`src/rtl/pin_test_pkg.sv`:
```
// pin_test_pkg: shared mode encoding and synchroniser depth for the pin exerciser
package pin_test_pkg;
  typedef enum logic [1:0] {MODE_OFF, MODE_HIGH, MODE_SQUARE, MODE_STROBE} mode_e;
  localparam int SYNC_STAGES = 2;
endpackage

```
`src/rtl/pin_channel.sv`:
```
// pin_channel: one programmable divider with phase, mode decode and registered pin
module pin_channel
  import pin_test_pkg::*;
#(
  parameter int DIV_W = 16,
  parameter logic [DIV_W-1:0] DIV_DEFAULT = DIV_W'(49999)
) (
  input  logic             clk_in,
  input  logic             rst_n,
  input  logic             run,
  input  logic             load,
  input  logic [DIV_W-1:0] div_val,
  input  mode_e            mode,
  output logic             pin
);
  logic [DIV_W-1:0] count, div_reg;
  logic phase, tc, phase_nxt, pin_nxt;
  always_comb begin
    tc = run && !load && count == div_reg;
    phase_nxt = (!run || load) ? 1'b0 : phase ^ tc;
    pin_nxt = !run ? 1'b0 :
              mode == MODE_HIGH ? 1'b1 :
              mode == MODE_SQUARE ? phase_nxt :
              mode == MODE_STROBE ? tc : 1'b0;
  end
  always_ff @(posedge clk_in) begin
    if (!rst_n) begin
      count <= '0;
      div_reg <= DIV_DEFAULT;
      phase <= 1'b0;
      pin <= 1'b0;
    end else begin
      div_reg <= load ? div_val : div_reg;
      count <= (!run || load || tc) ? '0 : count + DIV_W'(1);
      phase <= phase_nxt;
      pin <= pin_nxt;
    end
  end
endmodule

```
`src/rtl/pin_exerciser.sv`:
```
// pin_exerciser: N_CH divider-driven pins gated by synchronised locked and a debounced switch
module pin_exerciser
  import pin_test_pkg::*;
#(
  parameter int N_CH = 4,
  parameter int DIV_W = 16,
  parameter logic [DIV_W-1:0] DIV_DEFAULT = DIV_W'(49999),
  parameter int DEB_CYC = 500000
) (
  input  logic              clk_in,
  input  logic              rst_n,
  input  logic              locked,
  input  logic              switch_in,
  input  logic [N_CH-1:0]   div_load,
  input  logic [DIV_W-1:0]  div_val,
  input  logic [2*N_CH-1:0] mode,
  output logic [N_CH-1:0]   pin_out,
  output logic              sw_state,
  output logic              run
);
  localparam int DEB_W = $clog2(DEB_CYC);
  localparam logic [DEB_W-1:0] DEB_LAST = DEB_W'(DEB_CYC - 1);
  logic [SYNC_STAGES-1:0] lock_sr, sw_sr;
  logic [DEB_W-1:0] deb_cnt;
  logic locked_sync, sw_sync, deb_done;
  assign locked_sync = lock_sr[SYNC_STAGES-1];
  assign sw_sync = sw_sr[SYNC_STAGES-1];
  assign deb_done = sw_sync != sw_state && deb_cnt == DEB_LAST;
  always_ff @(posedge clk_in) begin
    if (!rst_n) begin
      lock_sr <= '0;
      sw_sr <= '0;
      deb_cnt <= '0;
      sw_state <= 1'b0;
      run <= 1'b0;
    end else begin
      lock_sr <= {lock_sr[SYNC_STAGES-2:0], locked};
      sw_sr <= {sw_sr[SYNC_STAGES-2:0], switch_in};
      deb_cnt <= (sw_sync == sw_state || deb_done) ? '0 : deb_cnt + DEB_W'(1);
      sw_state <= deb_done ? sw_sync : sw_state;
      run <= locked_sync & sw_state;
    end
  end
  for (genvar i = 0; i < N_CH; i++) begin : g_ch
    pin_channel #(.DIV_W(DIV_W), .DIV_DEFAULT(DIV_DEFAULT)) u_ch (
      .clk_in(clk_in),
      .rst_n(rst_n),
      .run(run),
      .load(div_load[i]),
      .div_val(div_val),
      .mode(mode_e'(mode[2*i+:2])),
      .pin(pin_out[i])
    );
  end
endmodule

```
`config.mk`:
```
export PLATFORM = ihp-sg13g2
export DESIGN_NAME = pin_exerciser
export DESIGN_NICKNAME = d
export VERILOG_FILES = /design/src/rtl/pin_test_pkg.sv /design/src/rtl/pin_channel.sv /design/src/rtl/pin_exerciser.sv
export SDC_FILE = /design/constraint.sdc
export NUM_CORES = 1
export LEC_CHECK = 0
export ABC_AREA = 1
export BUFFER_PORTS_ARGS = -buffer_cell sg13g2_buf_2
export CAP_MARGIN = 20
export CORE_ASPECT_RATIO = 2
export CORE_MARGIN = 18
export CORE_UTILIZATION = 50
export DETAILED_ROUTE_END_ITERATION = 8
export PLACE_DENSITY = 0.75
export RECOVER_POWER = 100
export SLEW_MARGIN = 20
export SYNTH_ARGS = -nofsm -noshare
export SYNTH_HDL_FRONTEND = slang
export SYNTH_SLANG_ARGS = --single-unit
```
`constraint.sdc`:
```
create_clock -name clk_in -period 2.5 [get_ports clk_in]
set_input_delay 0.125 -clock clk_in [delete_from_list [all_inputs] [get_ports clk_in]]
set_output_delay 0.125 -clock clk_in [all_outputs]
set_load 0.05 [all_outputs]
```
=== After elaboration in Yosys (flattened, before gate mapping) ===
Index checks and enable logic that the tools add are counted.

* Bits in registers: 161
* Bits of input ports: 32
* Output and inout port bits: 6
* Logic and storage cells: 96

* Add/subtract/negate cells: 5
* Equal/unequal tests: 19
* Muxes and demuxes: 16
* Bitwise operators: 6
* Reductions and logical operators: 29

{| class="wikitable"
|+ Operator list
! operator !! count
|-
| $add A16 B1 Y16 const B || 4
|-
| $eq A16 B16 Y1 || 4
|-
| $add A19 B1 Y19 const B || 1
|-
| $eq A19 B19 Y1 const B || 1
|-
| $eq A2 B2 Y1 const B || 8
|-
| $mux W1 || 16
|-
| $reduce_or A2 Y1 || 5
|-
| $logic_and A1 B1 Y1 || 9
|-
| $logic_or A1 B1 Y1 || 9
|-
| $eq A2 B1 Y1 const B || 4
|-
| $logic_not A1 Y1 || 5
|-
| $xor A1 B1 Y1 || 4
|-
| $reduce_and A2 Y1 || 1
|-
| $and A1 B1 Y1 || 1
|-
| $eq A1 B1 Y1 || 1
|-
| $ne A1 B1 Y1 || 1
|-
| $not A1 Y1 || 1
|}

=== Longest topological paths before layout ===
Gate-level depths: netlist (run 1).

* Word-level depth: 7
* Depth in mapped cells: 14
* Gate-level depth less buffers: 14

=== Hierarchy ===
A second synthesis (run 1) with hierarchy kept.

* Cells, all modules: 921
* Area total of the unflattened synthesis: 14178.9 sq um

{| class="wikitable"
|+ By module, submodules not included
! module !! times used !! cells each !! area an instance (sq um) !! seq. area each (sq um)
|-
| pin_channel || 4 || 200 || 3039.0 || 1665.6
|-
| pin_exerciser || 1 || 121 || 2023.1 || 1224.7
|}

=== Worst setup path after synthesis (run 1) ===
OpenSTA, ideal clock, no wires.

* Path type: reg2reg
* Start: register deb_cnt[0]
* End: register deb_cnt[18]
* Library setup time: 0.119 ns
* Arrival: 1.378 ns
* Required time: 2.381 ns
* Slack: 1.003 ns
* Stages on the path, launching flop included: 10
* Path buffers: 0
* Period minus slack after synthesis: 1.497 ns
* Cells stage by stage: dfrbpq_1 nand3_1 nor3_2 nand4_1 nor3_2 nand4_1 nor3_2 nand3_1 nand2b_2 nor2b_2

* Longest elaborated chain between the ends: 4
* Elaborated cells on any way between the ends: 5
* Classes of those cells: add/sub: 1; eq/ne: 1; reduce/logical: 3

{| class="wikitable"
|+ Ends and longest elaborated chain
! item !! RTL line !! source
|-
| from (decl) || pin_exerciser.sv:24 || <nowiki>logic [DEB_W-1:0] deb_cnt;</nowiki>
|-
| from (signal assigned) || pin_exerciser.sv:39 || <nowiki>deb_cnt <= (sw_sync == sw_state || deb_done) ? '0 : deb_cnt + DEB_W'(1);</nowiki>
|-
| branches (longest 4 deep; another with $add A19 B1 Y19) || n/a ||
|}

Parallel ways; which one is timed is not known.
A chain may end at the register's enable or synchronous reset.

=== Worst setup path in the final report (run 1) ===
* Start: register g_ch[2].u_ch.count[0]
* End: register g_ch[2].u_ch.count[15]

* Longest elaborated chain between the ends: 4
* Elaborated cells on any way between the ends: 5
* Classes of those cells: add/sub: 1; eq/ne: 1; reduce/logical: 3

{| class="wikitable"
|+ Ends and longest elaborated chain
! item !! RTL line !! source
|-
| from (decl) || pin_channel.sv:16 || <nowiki>logic [DIV_W-1:0] count, div_reg;</nowiki>
|-
| from (signal assigned) || pin_channel.sv:34 || <nowiki>count <= (!run || load || tc) ? '0 : count + DIV_W'(1);</nowiki>
|-
| branches (longest 4 deep; another with $add A16 B1 Y16) || n/a ||
|}

Parallel ways; which one is timed is not known.

==> run metrics, run 1 <==
status=complete, but fails checks; violated checks=fanout limit; DRT Pass-1 Iters=5; Via density=5.50; Root Buffer=buf_8; DRT iter0 DRCs=389; core region area=between 20000 and 30000 µm²; Fill cells=roughly 1400; Antenna diodes=0; final core occ=62.0%; share of layout cells above drive strength 1=about 7.8%; Critical Path AT=2.25 ns; worst reg2reg path endpoint=g_ch[2].u_ch.count[15]$_SDFF_PP0_; sequential cell area fraction in the yosys report=57.0%; CP startpoint kind=flop; HP Start=div_val[1]; Worst Hold Endpoint=g_ch[1].u_ch.div_reg[1]$_SDFFE_PN1P_; fmax=0.498 GHz; final critical-path setup slack=between 0.4 and 0.5 ns; CTS Buf Count=49; max_slew headroom=84.2%; initial antenna violation count=0; Setup Viol. Count Final=0; pins over their fanout limit=1; Pwr per Cell Area=between 300 and 400 nW/µm²; H-tree levels=5; Critical Path Fanout Max=5; CP Capture Type=flop; Final Hold Vio Count=0; GRT Total Usage=8.20%; Worst EP required=2.74 ns; CTS max path bufs=3; Placed Area=15400 µm²; FF-to-FF setup slack=0.49 ns; CTS tree=built; yosys warns=1; PostCTS Resize Cnt=0; Antenna Violating Nets Remaining=0; post-route minimum period=2.01 ns; Die Wd=~150 µm; top_reg_cell synth=dfrbpq_1; Storage cell area=7890 µm²; synth unique cells=28; Syn Std Cell Area=13800 µm²; r2r startpoint=g_ch[2].u_ch.count[0]$_SDFF_PP0_; routed len/inst=~21 µm; DR vias=6222; PortBufs=37; Cells on Worst Hold Path=3; worst reg-to-reg path cell count=14; Clk Latency, worst-skew pair=between 0.3 and 0.4 ns; Final HPWL DP=18.2 mm; RSZ-0062 raised after global routing=false; total congestion overflow=0; Worst Tran Pin Value=0.395 ns; Leak=0.748 µW; fin nets=1164; Hold WC Path Type=input port to flop; gpl congestion=0.519; clock-pin slew on the worst setup and hold paths=0.03 ns; TAP cells=0; pins over their slew limit=0; pre-CTS WS=0.731 ns; I/O pins=38; clock sinks=161; first-pass GRT wire length=39.0 mm; post-synthesis area per instance=16.0 µm²; Row Count=62; Post-Syn Instances=863; Clock Skew=0.0253 ns; Setup CP Type=flop to flop; max cap viols=0; aggregate routed wire length=around 24 mm; vias in the first global route=6186; Initial Utilization=slightly above 50%; Tcrit/Tclk final=80.4%; area of the multi-input gates=4870 µm²; largest net degree at the start of global routing=17; setup TNS=0 ns; DRC=0; Die Y=271 µm; Peak VDD IR=0.0105 V; Die ar.=41700 µm²; Non-Filler Cell Area, Final=17000 µm²; number of synthesized register bits=roughly 160; P&R area growth vs syn=23.0%
==> cells in the mapped netlist, types with 9 or more instances <==
cell type | number | area share, %
nor3_2 | 12 | 1.4
buf_1 | 34 | 1.8
dfrbpq_1 | 161 | 57
nor3_1 | 78 | 5.1
a22oi_1 | 9 | 0.71
nand3_1 | 11 | 0.72
a21oi_1 | 71 | 4.7
nand2_1 | 49 | 2.6
xnor2_1 | 20 | 2.1
nor4_1 | 10 | 0.79
inv_1 | 134 | 5.3
nand4_1 | 14 | 1.1
nor2_1 | 123 | 6.4
o21ai_1 | 73 | 4.8
xor2_1 | 17 | 1.8
==> repair_timing <==
| action | CTS | global route |
|---|---|---|
| endpoints found under the setup margin | 0 | 0 |
| hold endpoints to repair | 20 | 3 |
| hold buffers | 12 | 3 |
| setup buffers | 0 | 0 |
==> layout by cell type (no fill, tap or decap), drive strengths merged <==
cell and n:
nor3 90, buf 126, nor2b 14, and4 1
a22oi 9, a21oi 71, nand4 14, and3 2
tiehi 161, nor4 11, nand2b 8, o21ai 73
xnor2 20, dfrbpq 161, inv 135, xor2 17
dlygate4sd3 15, nand2 53, nor2 126, a221oi 5
nand3b 1, nand3 11, and2 7
==> where the power goes <==
group	internal [µW]	total, µW	switching, µW
sequential	3520	3550	32.5
clock	1900	2750	850
combinational	74.0	206	132
total	5490	6510	1010
==> metrics by stage <==
step / power [µW] / hold WS (ns) / cells
global placement: 3760 / 0.245 / 1066
finish: 6510 / 0.0188 / 1131
CTS: 6520 / 0.00274 / 1128
floorplan: 3690 / 0.208 / 1023
detailed placement: 3760 / 0.248 / 1066
global route: 6680 / 0.0102 / 1131
==> kinds of logic (layout without fill, tap and decap cells) <==
family | after synthesis | in the layout | synth area share (%)
compound gates | 158 | 158 | 10.7
xor+xnor | 37 | 37 | 3.88
buf+inv | 168 | 276 | 7.05
flops | 161 | 161 | 57.0
other cells | 1 | 161 | 0.0524
simple gates | 338 | 338 | 21.4
==> cell type report <==
class,instances,area share [%]
Inverter,134,4.28
Clock inverter,1,0.0320
Sequential cell,161,46.3
Clock buffer,49,8.84
Timing Repair Buffer,92,5.02
Multi-Input combinational cell,533,28.6
Tie cell,161,6.86
==> metal layers <==
metal / up-vias / GRT usage (%) / wire, µm
Metal5: - / 0 / 0
Metal1: 3323 / - / -
Metal3: 158 / 11.7 / 9590
Metal4: 0 / 0 / 890
Metal2: 2741 / 22.4 / 13700
==> worst max-delay path by stage <==
stage | start | endpoint
finish | g_ch[2].u_ch.count[0]$_SDFF_PP0_ | g_ch[2].u_ch.count[15]$_SDFF_PP0_
global route | g_ch[2].u_ch.count[0]$_SDFF_PP0_ | g_ch[2].u_ch.count[15]$_SDFF_PP0_
CTS | g_ch[2].u_ch.count[0]$_SDFF_PP0_ | g_ch[2].u_ch.count[15]$_SDFF_PP0_
detailed placement | g_ch[2].u_ch.count[0]$_SDFF_PP0_ | g_ch[2].u_ch.count[15]$_SDFF_PP0_
global placement | g_ch[2].u_ch.count[0]$_SDFF_PP0_ | g_ch[2].u_ch.count[15]$_SDFF_PP0_
floorplan | deb_cnt[0]$_SDFF_PP0_ | deb_cnt[18]$_SDFF_PP0_
==> worst max-delay path, stage by stage (launching register included) <==
cell	delay, ns
dfrbpq_1	0.24
nand2_1	0.12
nor3_1	0.21
nand2_1	0.13
nor2b_1	0.15
nand2_1	0.15
nor3_2	0.13
nand2_1	0.10
nor2_2	0.09
nand2_1	0.08
nor2_1	0.12
nand2_1	0.09
nor2_1	0.11
nor2_1	0.05
nor3_1	0.11
Note: power is estimated with default switching activity, not from simulation.
==> run 2: changes to the inputs <==
- ABC_AREA: 1 -> 0
- PLACE_DENSITY: 0.75 -> 0.74
- clock period: 2.5 -> 1.9 ns (I/O delays scaled with it)
==> run metrics, run 2 <==
most frequent cell after synthesis=dfrbpq_1; CTS max path bufs=3 (unchanged); Antenna Violating Nets Remaining=0 (unchanged); Clock Skew=0.00729 ns (-0.0180 ns); Setup Viol. Count Final=0 (unchanged); DRT Pass-1 Iters=4 (-1); Peak VDD IR=0.00649 V (-38%); first-pass GRT wire length=38.8 mm (-0.59%); synth unique cells=27 (-3.6%); fmax=0.621 GHz (+25%); Fill cells=1455 (+3.0%); number of synthesized register bits=161 (unchanged); Setup CP Type=flop to flop; CTS tree=built; Max stage delay cell, worst path=dfrbpq_1; Synth top area share=53.8% (-3.2 points); Row Count=63 (+1.6%); I/O pins=38 (unchanged); DRC=0 (unchanged); share of layout cells above drive strength 1=7.69% (-0.096 points); Post-Syn Instances=803 (-7.0%); sequential cell area fraction in the yosys report=53.8% (-3.2 points); post-synthesis area per instance=18.3 µm² (+14%); Final Hold Vio Count=0 (unchanged); Worst path max stage delay=0.29 ns (+0.05 ns); Syn Std Cell Area=14700 µm² (+6.0%); gpl congestion=0.475 (-8.3%); clock-pin slew on the worst setup and hold paths=0.03 ns (about the same); CP startpoint kind=flop; Final Instance Count excl. Fillers=1054 (-6.8%); DRT Metal2 WL=15.6 mm (+14%); core region area=28700 µm² (+4.5%); routed len/inst=23.7 µm (+11%); Initial Utilization=51.1% (+0.71 points); Tcrit/Tclk final=84.7% (+4.4 points); pins over their slew limit=0 (unchanged); H-tree levels=5 (unchanged); Metal3 WL=8.34 mm (-13%); RSZ-0062 raised after global routing=false; Die Y=278 µm (+2.6%); pins over their fanout limit=1 (unchanged); vias in the first global route=5739 (-7.2%); DR vias=5734 (-7.8%); Pwr per Cell Area=486 nW/µm² (+27%); clock sinks=161 (unchanged); P&R area growth vs syn=20.5%; CP Capture Type=flop; main area contributors after synthesis=dfrbpq_1, xor2_1, nor2_1; Die ar.=43700 µm² (+4.9%); post-route minimum period=1.61 ns (-0.399 ns); largest net degree at the start of global routing=17 (unchanged); Critical Path AT=1.85 ns (-0.40 ns); status=complete, but fails checks; Die Wd=157 µm (+2.3%); setup TNS=0 ns (unchanged); CTS Buf Count=49 (unchanged); initial antenna violation count=0 (unchanged); PortBufs=37 (unchanged); max_slew headroom=85.3% (+1.0 points); Leak=0.790 µW (+5.7%); aggregate routed wire length=24.9 mm (+3.3%); commonest non-fill, non-tap cells in the layout=dfrbpq_1, tiehi, xor2_1, nor2_1, nand3_1; DRT iter0 DRCs=310 (-20%); Root Buffer=buf_8; fin nets=1087 (-6.6%); cell count after placement=988 (-7.3%); PostCTS Resize Cnt=0 (unchanged); Antenna diodes=0 (unchanged); Clk Latency, worst-skew pair=0.37 ns (about the same); area leader, netlist=dfrbpq_1; final core occ=61.6% (-0.40 points); critical path's top delay family=simple AND/OR/NAND/NOR gates; Metal4 routed WL=985 µm (+11%); Hold WC Path Type=input port to flop; Buf/Inv on CP=3 (+3); top_reg_cell synth=dfrbpq_1; Worst EP required=2.14 ns (-0.60 ns); Via density=5.44 (-1.1%); Critical Path Fanout Max=8 (+3); total congestion overflow=0 (unchanged); violated checks=fanout limit; TAP cells=0 (unchanged); Synth top cells by count=dfrbpq_1, xor2_1, nor2_1; Final HPWL DP=18.7 mm (+2.7%); GRT Total Usage=8.01% (-0.20 points); Worst Tran Pin Value=0.369 ns (-0.0262 ns); yosys warns=1 (unchanged); sequence of cells on the critical path=inv_1 -> nor3_1 -> nand4_1 -> o21ai_1 -> buf_2 -> buf_1 -> nor2_1; max cap viols=0 (unchanged)
-- run 2: changes by cell type after synthesis, sizes merged, moves of 31 or more --
cell,delta
nand3,+57
a21oi,-67
nor3,-82
xor2,+85
mux2,+33
o21ai,-57
inv,-114
and2,+31
-- run 2: per-layer routing --
metal,global-route usage (%),vias to the layer above,part of all wire [%]
Metal1,-,3123,-
Metal2,23.3,2497,63
Metal3,9.75,114,33
Metal4,0.335,0,3.9
Metal5,0,-,0
-- run 2: path summary, 6_finish.rpt --
path / end / slack (ns) / cells past startpoint / from
worst min register to register: lock_sr[1]$_SDFF_PN0_ / 0.27 / 1 / lock_sr[0]$_SDFF_PN0_
worst max register to register: g_ch[1].u_ch.count[5]$_SDFF_PP0_ / 0.29 / 7 / run$_SDFF_PN0_
worst max-delay path: g_ch[1].u_ch.count[5]$_SDFF_PP0_ / 0.29 / 7 / run$_SDFF_PN0_
worst min-delay path: g_ch[0].u_ch.pin$_SDFF_PN0_ / 0.04 / 3 / mode[1]
-- run 2: stage by stage --
stage	hold WS, ns	total power (µW)	worst slack (ns)	instance area, µm²
4_1_cts	0.00838	8630	0.239	17700
3_3_place_gp	0.255	4980	0.289	15900
3_5_place_dp	0.252	4980	0.266	15900
6_report	0.0407	8590	0.290	17700
5_1_grt	0.0253	8820	0.0645	17700
2_1_floorplan	0.186	4890	0.652	15800
-- run 2: cell type report --
cell class | count | area (µm²) | share of cell area, %
clock inverters | 1 | 5.44 | 0.0308
multi-input cells | 570 | 6140 | 34.7
inverters | 20 | 109 | 0.616
clock buffers | 49 | 1500 | 8.51
flip-flops and latches | 161 | 7890 | 44.6
tie cells | 161 | 1170 | 6.61
repair buffers | 92 | 865 | 4.90
-- run 2: cells by family (layout without fill, tap and decap cells) --
group / count (synthesis) / after routing / synth area share, %
and+or+nand+nor: 374 / 374 / 22.4
buffers and inverters: 71 / 162 / 4.30
muxes: 33 / 33 / 4.08
AOI/OAI and AO/OA: 20 / 20 / 1.24
xor gates and xnor gates: 143 / 143 / 14.1
other: 1 / 161 / 0.0495
DFF: 161 / 161 / 53.8
-- run 2: power by group --
part           internal, µW  switching (µW)
Sequential             4630            44.0
Clock                  2500            1120
Combinational           142             158
Total                  7270            1320
-- run 2: timing repair --
action / 4_1_cts / 5_1_grt
hold buffers: 16 / 0
endpoints found under the hold margin: 42 / 0
setup buffers: 0 / 0
-- run 2: tightest hold or removal path, delay by kind of cell --
family,cells,cell delay (ns)
buf+inv,1,0.07
compound gates,1,0.07
mux,1,0.13
==> run 3: changes to the inputs <==
- clock period: 1.9 -> 1.67 ns (I/O delays scaled with it)
==> run metrics, run 3 (synthesis gave the netlist of run 2 again) <==
P&R area growth vs syn=20.8%; Hold WC Path Type=input port to flop; I/O pins=38 (unchanged); CP startpoint kind=flop; PortBufs=37 (unchanged); CTS max path bufs=3 (unchanged); Via density=5.46 (+0.27%); clock sinks=161 (unchanged); DR vias=5777 (+0.75%); H-tree levels=5 (unchanged); CTS tree=built; gpl congestion=0.472 (-0.63%); Die Y=278 µm (unchanged); share of layout cells above drive strength 1=7.74% (+0.058 points); worst reg-to-reg path cell count=6 (-1); Tcrit/Tclk final=89.8% (+5.0 points); Die Wd=157 µm (unchanged); Final Hold Vio Count=0 (unchanged); routed len/inst=23.8 µm (+0.56%); max cap viols=0 (unchanged); pins over their slew limit=0 (unchanged); total congestion overflow=0 (unchanged); Die ar.=43700 µm² (unchanged); status=complete, but fails checks; Clk Latency, worst-skew pair=0.37 ns (about the same); commonest non-fill, non-tap cells in the layout=dfrbpq_1, tiehi, xor2_1, nor2_1, nand3_1; Pwr per Cell Area=552 nW/µm² (+14%); DRT iter0 DRCs=335 (+8.1%); Setup Viol. Count Final=0 (unchanged); RSZ-0062 raised after global routing=false; pins over their fanout limit=1 (unchanged); Antenna Violating Nets Remaining=0 (unchanged); DRC=0 (unchanged); fin nets=1092 (+0.46%); Final HPWL DP=19.1 mm (+2.1%); Leak=0.785 µW (-0.69%); Row Count=63 (unchanged); core region area=28700 µm² (unchanged); Antenna diodes=0 (unchanged); clock-pin slew on the worst setup and hold paths=0.03 ns (about the same); vias in the first global route=5714 (-0.44%); final critical-path setup slack=0.171 ns (-0.119 ns); CTS Buf Count=49 (unchanged); post-CTS setup repair buffer count=0 (unchanged); TAP cells=0 (unchanged); GRT Total Usage=8.10% (+0.089 points); largest net degree at the start of global routing=17 (unchanged); Peak VDD IR=0.0143 V (+120%); Cells on Worst Hold Path=3 (unchanged); Critical Path Fanout Max=8 (unchanged); setup TNS=0 ns (unchanged); Clock Skew=0.00701 ns (-0.000288 ns); max_slew headroom=84.0% (-1.3 points); violated checks=fanout limit; post-route minimum period=1.50 ns (-0.111 ns); Initial Utilization=51.1% (unchanged); DRT Pass-1 Iters=4 (unchanged); FF-to-FF setup slack=0.17 ns (-0.12 ns); fmax=0.667 GHz (+7.4%); CP Capture Type=flop; initial antenna violation count=0 (unchanged); Worst EP required=1.92 ns (-0.22 ns); first-pass GRT wire length=39.4 mm (+1.6%); pre-CTS WS=0.233 ns (-0.0332 ns); Root Buffer=buf_8; Worst Tran Pin Value=0.401 ns (+0.0316 ns); Critical Path AT=1.75 ns (-0.10 ns); aggregate routed wire length=25.2 mm (+1.0%); Setup CP Type=flop to flop
==> run 3: timing repair <==
action | 4_1_cts | 5_1_grt
hold endpoints to repair | 42 | 0
resized for setup | 0 | 0
endpoints found under the setup margin | 0 | 0
hold buffers | 17 | 0
==> run 3: worst paths after layout <==
| kind | from | to |
|---|---|---|
| worst min register to register | lock_sr[0]$_SDFF_PN0_ | lock_sr[1]$_SDFF_PN0_ |
| worst max register to register | g_ch[1].u_ch.count[1]$_SDFF_PP0_ | g_ch[1].u_ch.count[9]$_SDFF_PP0_ |
| worst min-delay path | div_val[5] | g_ch[1].u_ch.div_reg[5]$_SDFFE_PN0P_ |
| worst max-delay path | g_ch[1].u_ch.count[1]$_SDFF_PP0_ | g_ch[1].u_ch.count[9]$_SDFF_PP0_ |
==> run 3: worst max-delay path, cell delays in order, from the launching register on <==
cell	delay (ns)
dfrbpq_1	0.22
xor2_1	0.12
nor4_1	0.22
nand4_1	0.24
o21ai_1	0.28
buf_1	0.22
nor2_1	0.07
==> run 3: final cells by class <==
type | instances | area, µm²
clock buffer | 49 | 1500
clock inverter | 1 | 5.44
fill | 1461 | 11000
inverter | 20 | 109
multi-input combinational | 570 | 6150
sequential | 161 | 7890
tie | 161 | 1170
timing repair buffer | 97 | 909
==> run 3: where the power goes <==
part           switching [µW]  total, µW  internal [µW]
combinational             181        343            162
sequential               48.5       5320           5270
clock                    1280       4120           2840
total                    1510       9780           8270
==> run 3: metrics by stage <==
stage	power, µW	instance area (µm²)	util (%)	hold slack, ns	instances
detailed placement	5670	16000	55.7	0.240	992
floorplan	5560	15800	-	0.175	963
CTS	9810	17800	61.9	0.00814	1059
global route	10000	17700	61.8	0.0181	1059
finish	9780	17700	61.8	0.0242	1059
global placement	5660	16000	55.7	0.246	992
==> run 3: metal layers <==
metal	up-vias	GRT usage [%]	wire, µm
Metal5	-	0	8
Metal4	2	0	1190
Metal3	127	9.47	8320
Metal2	2522	24.4	15700
Metal1	3126	-	-
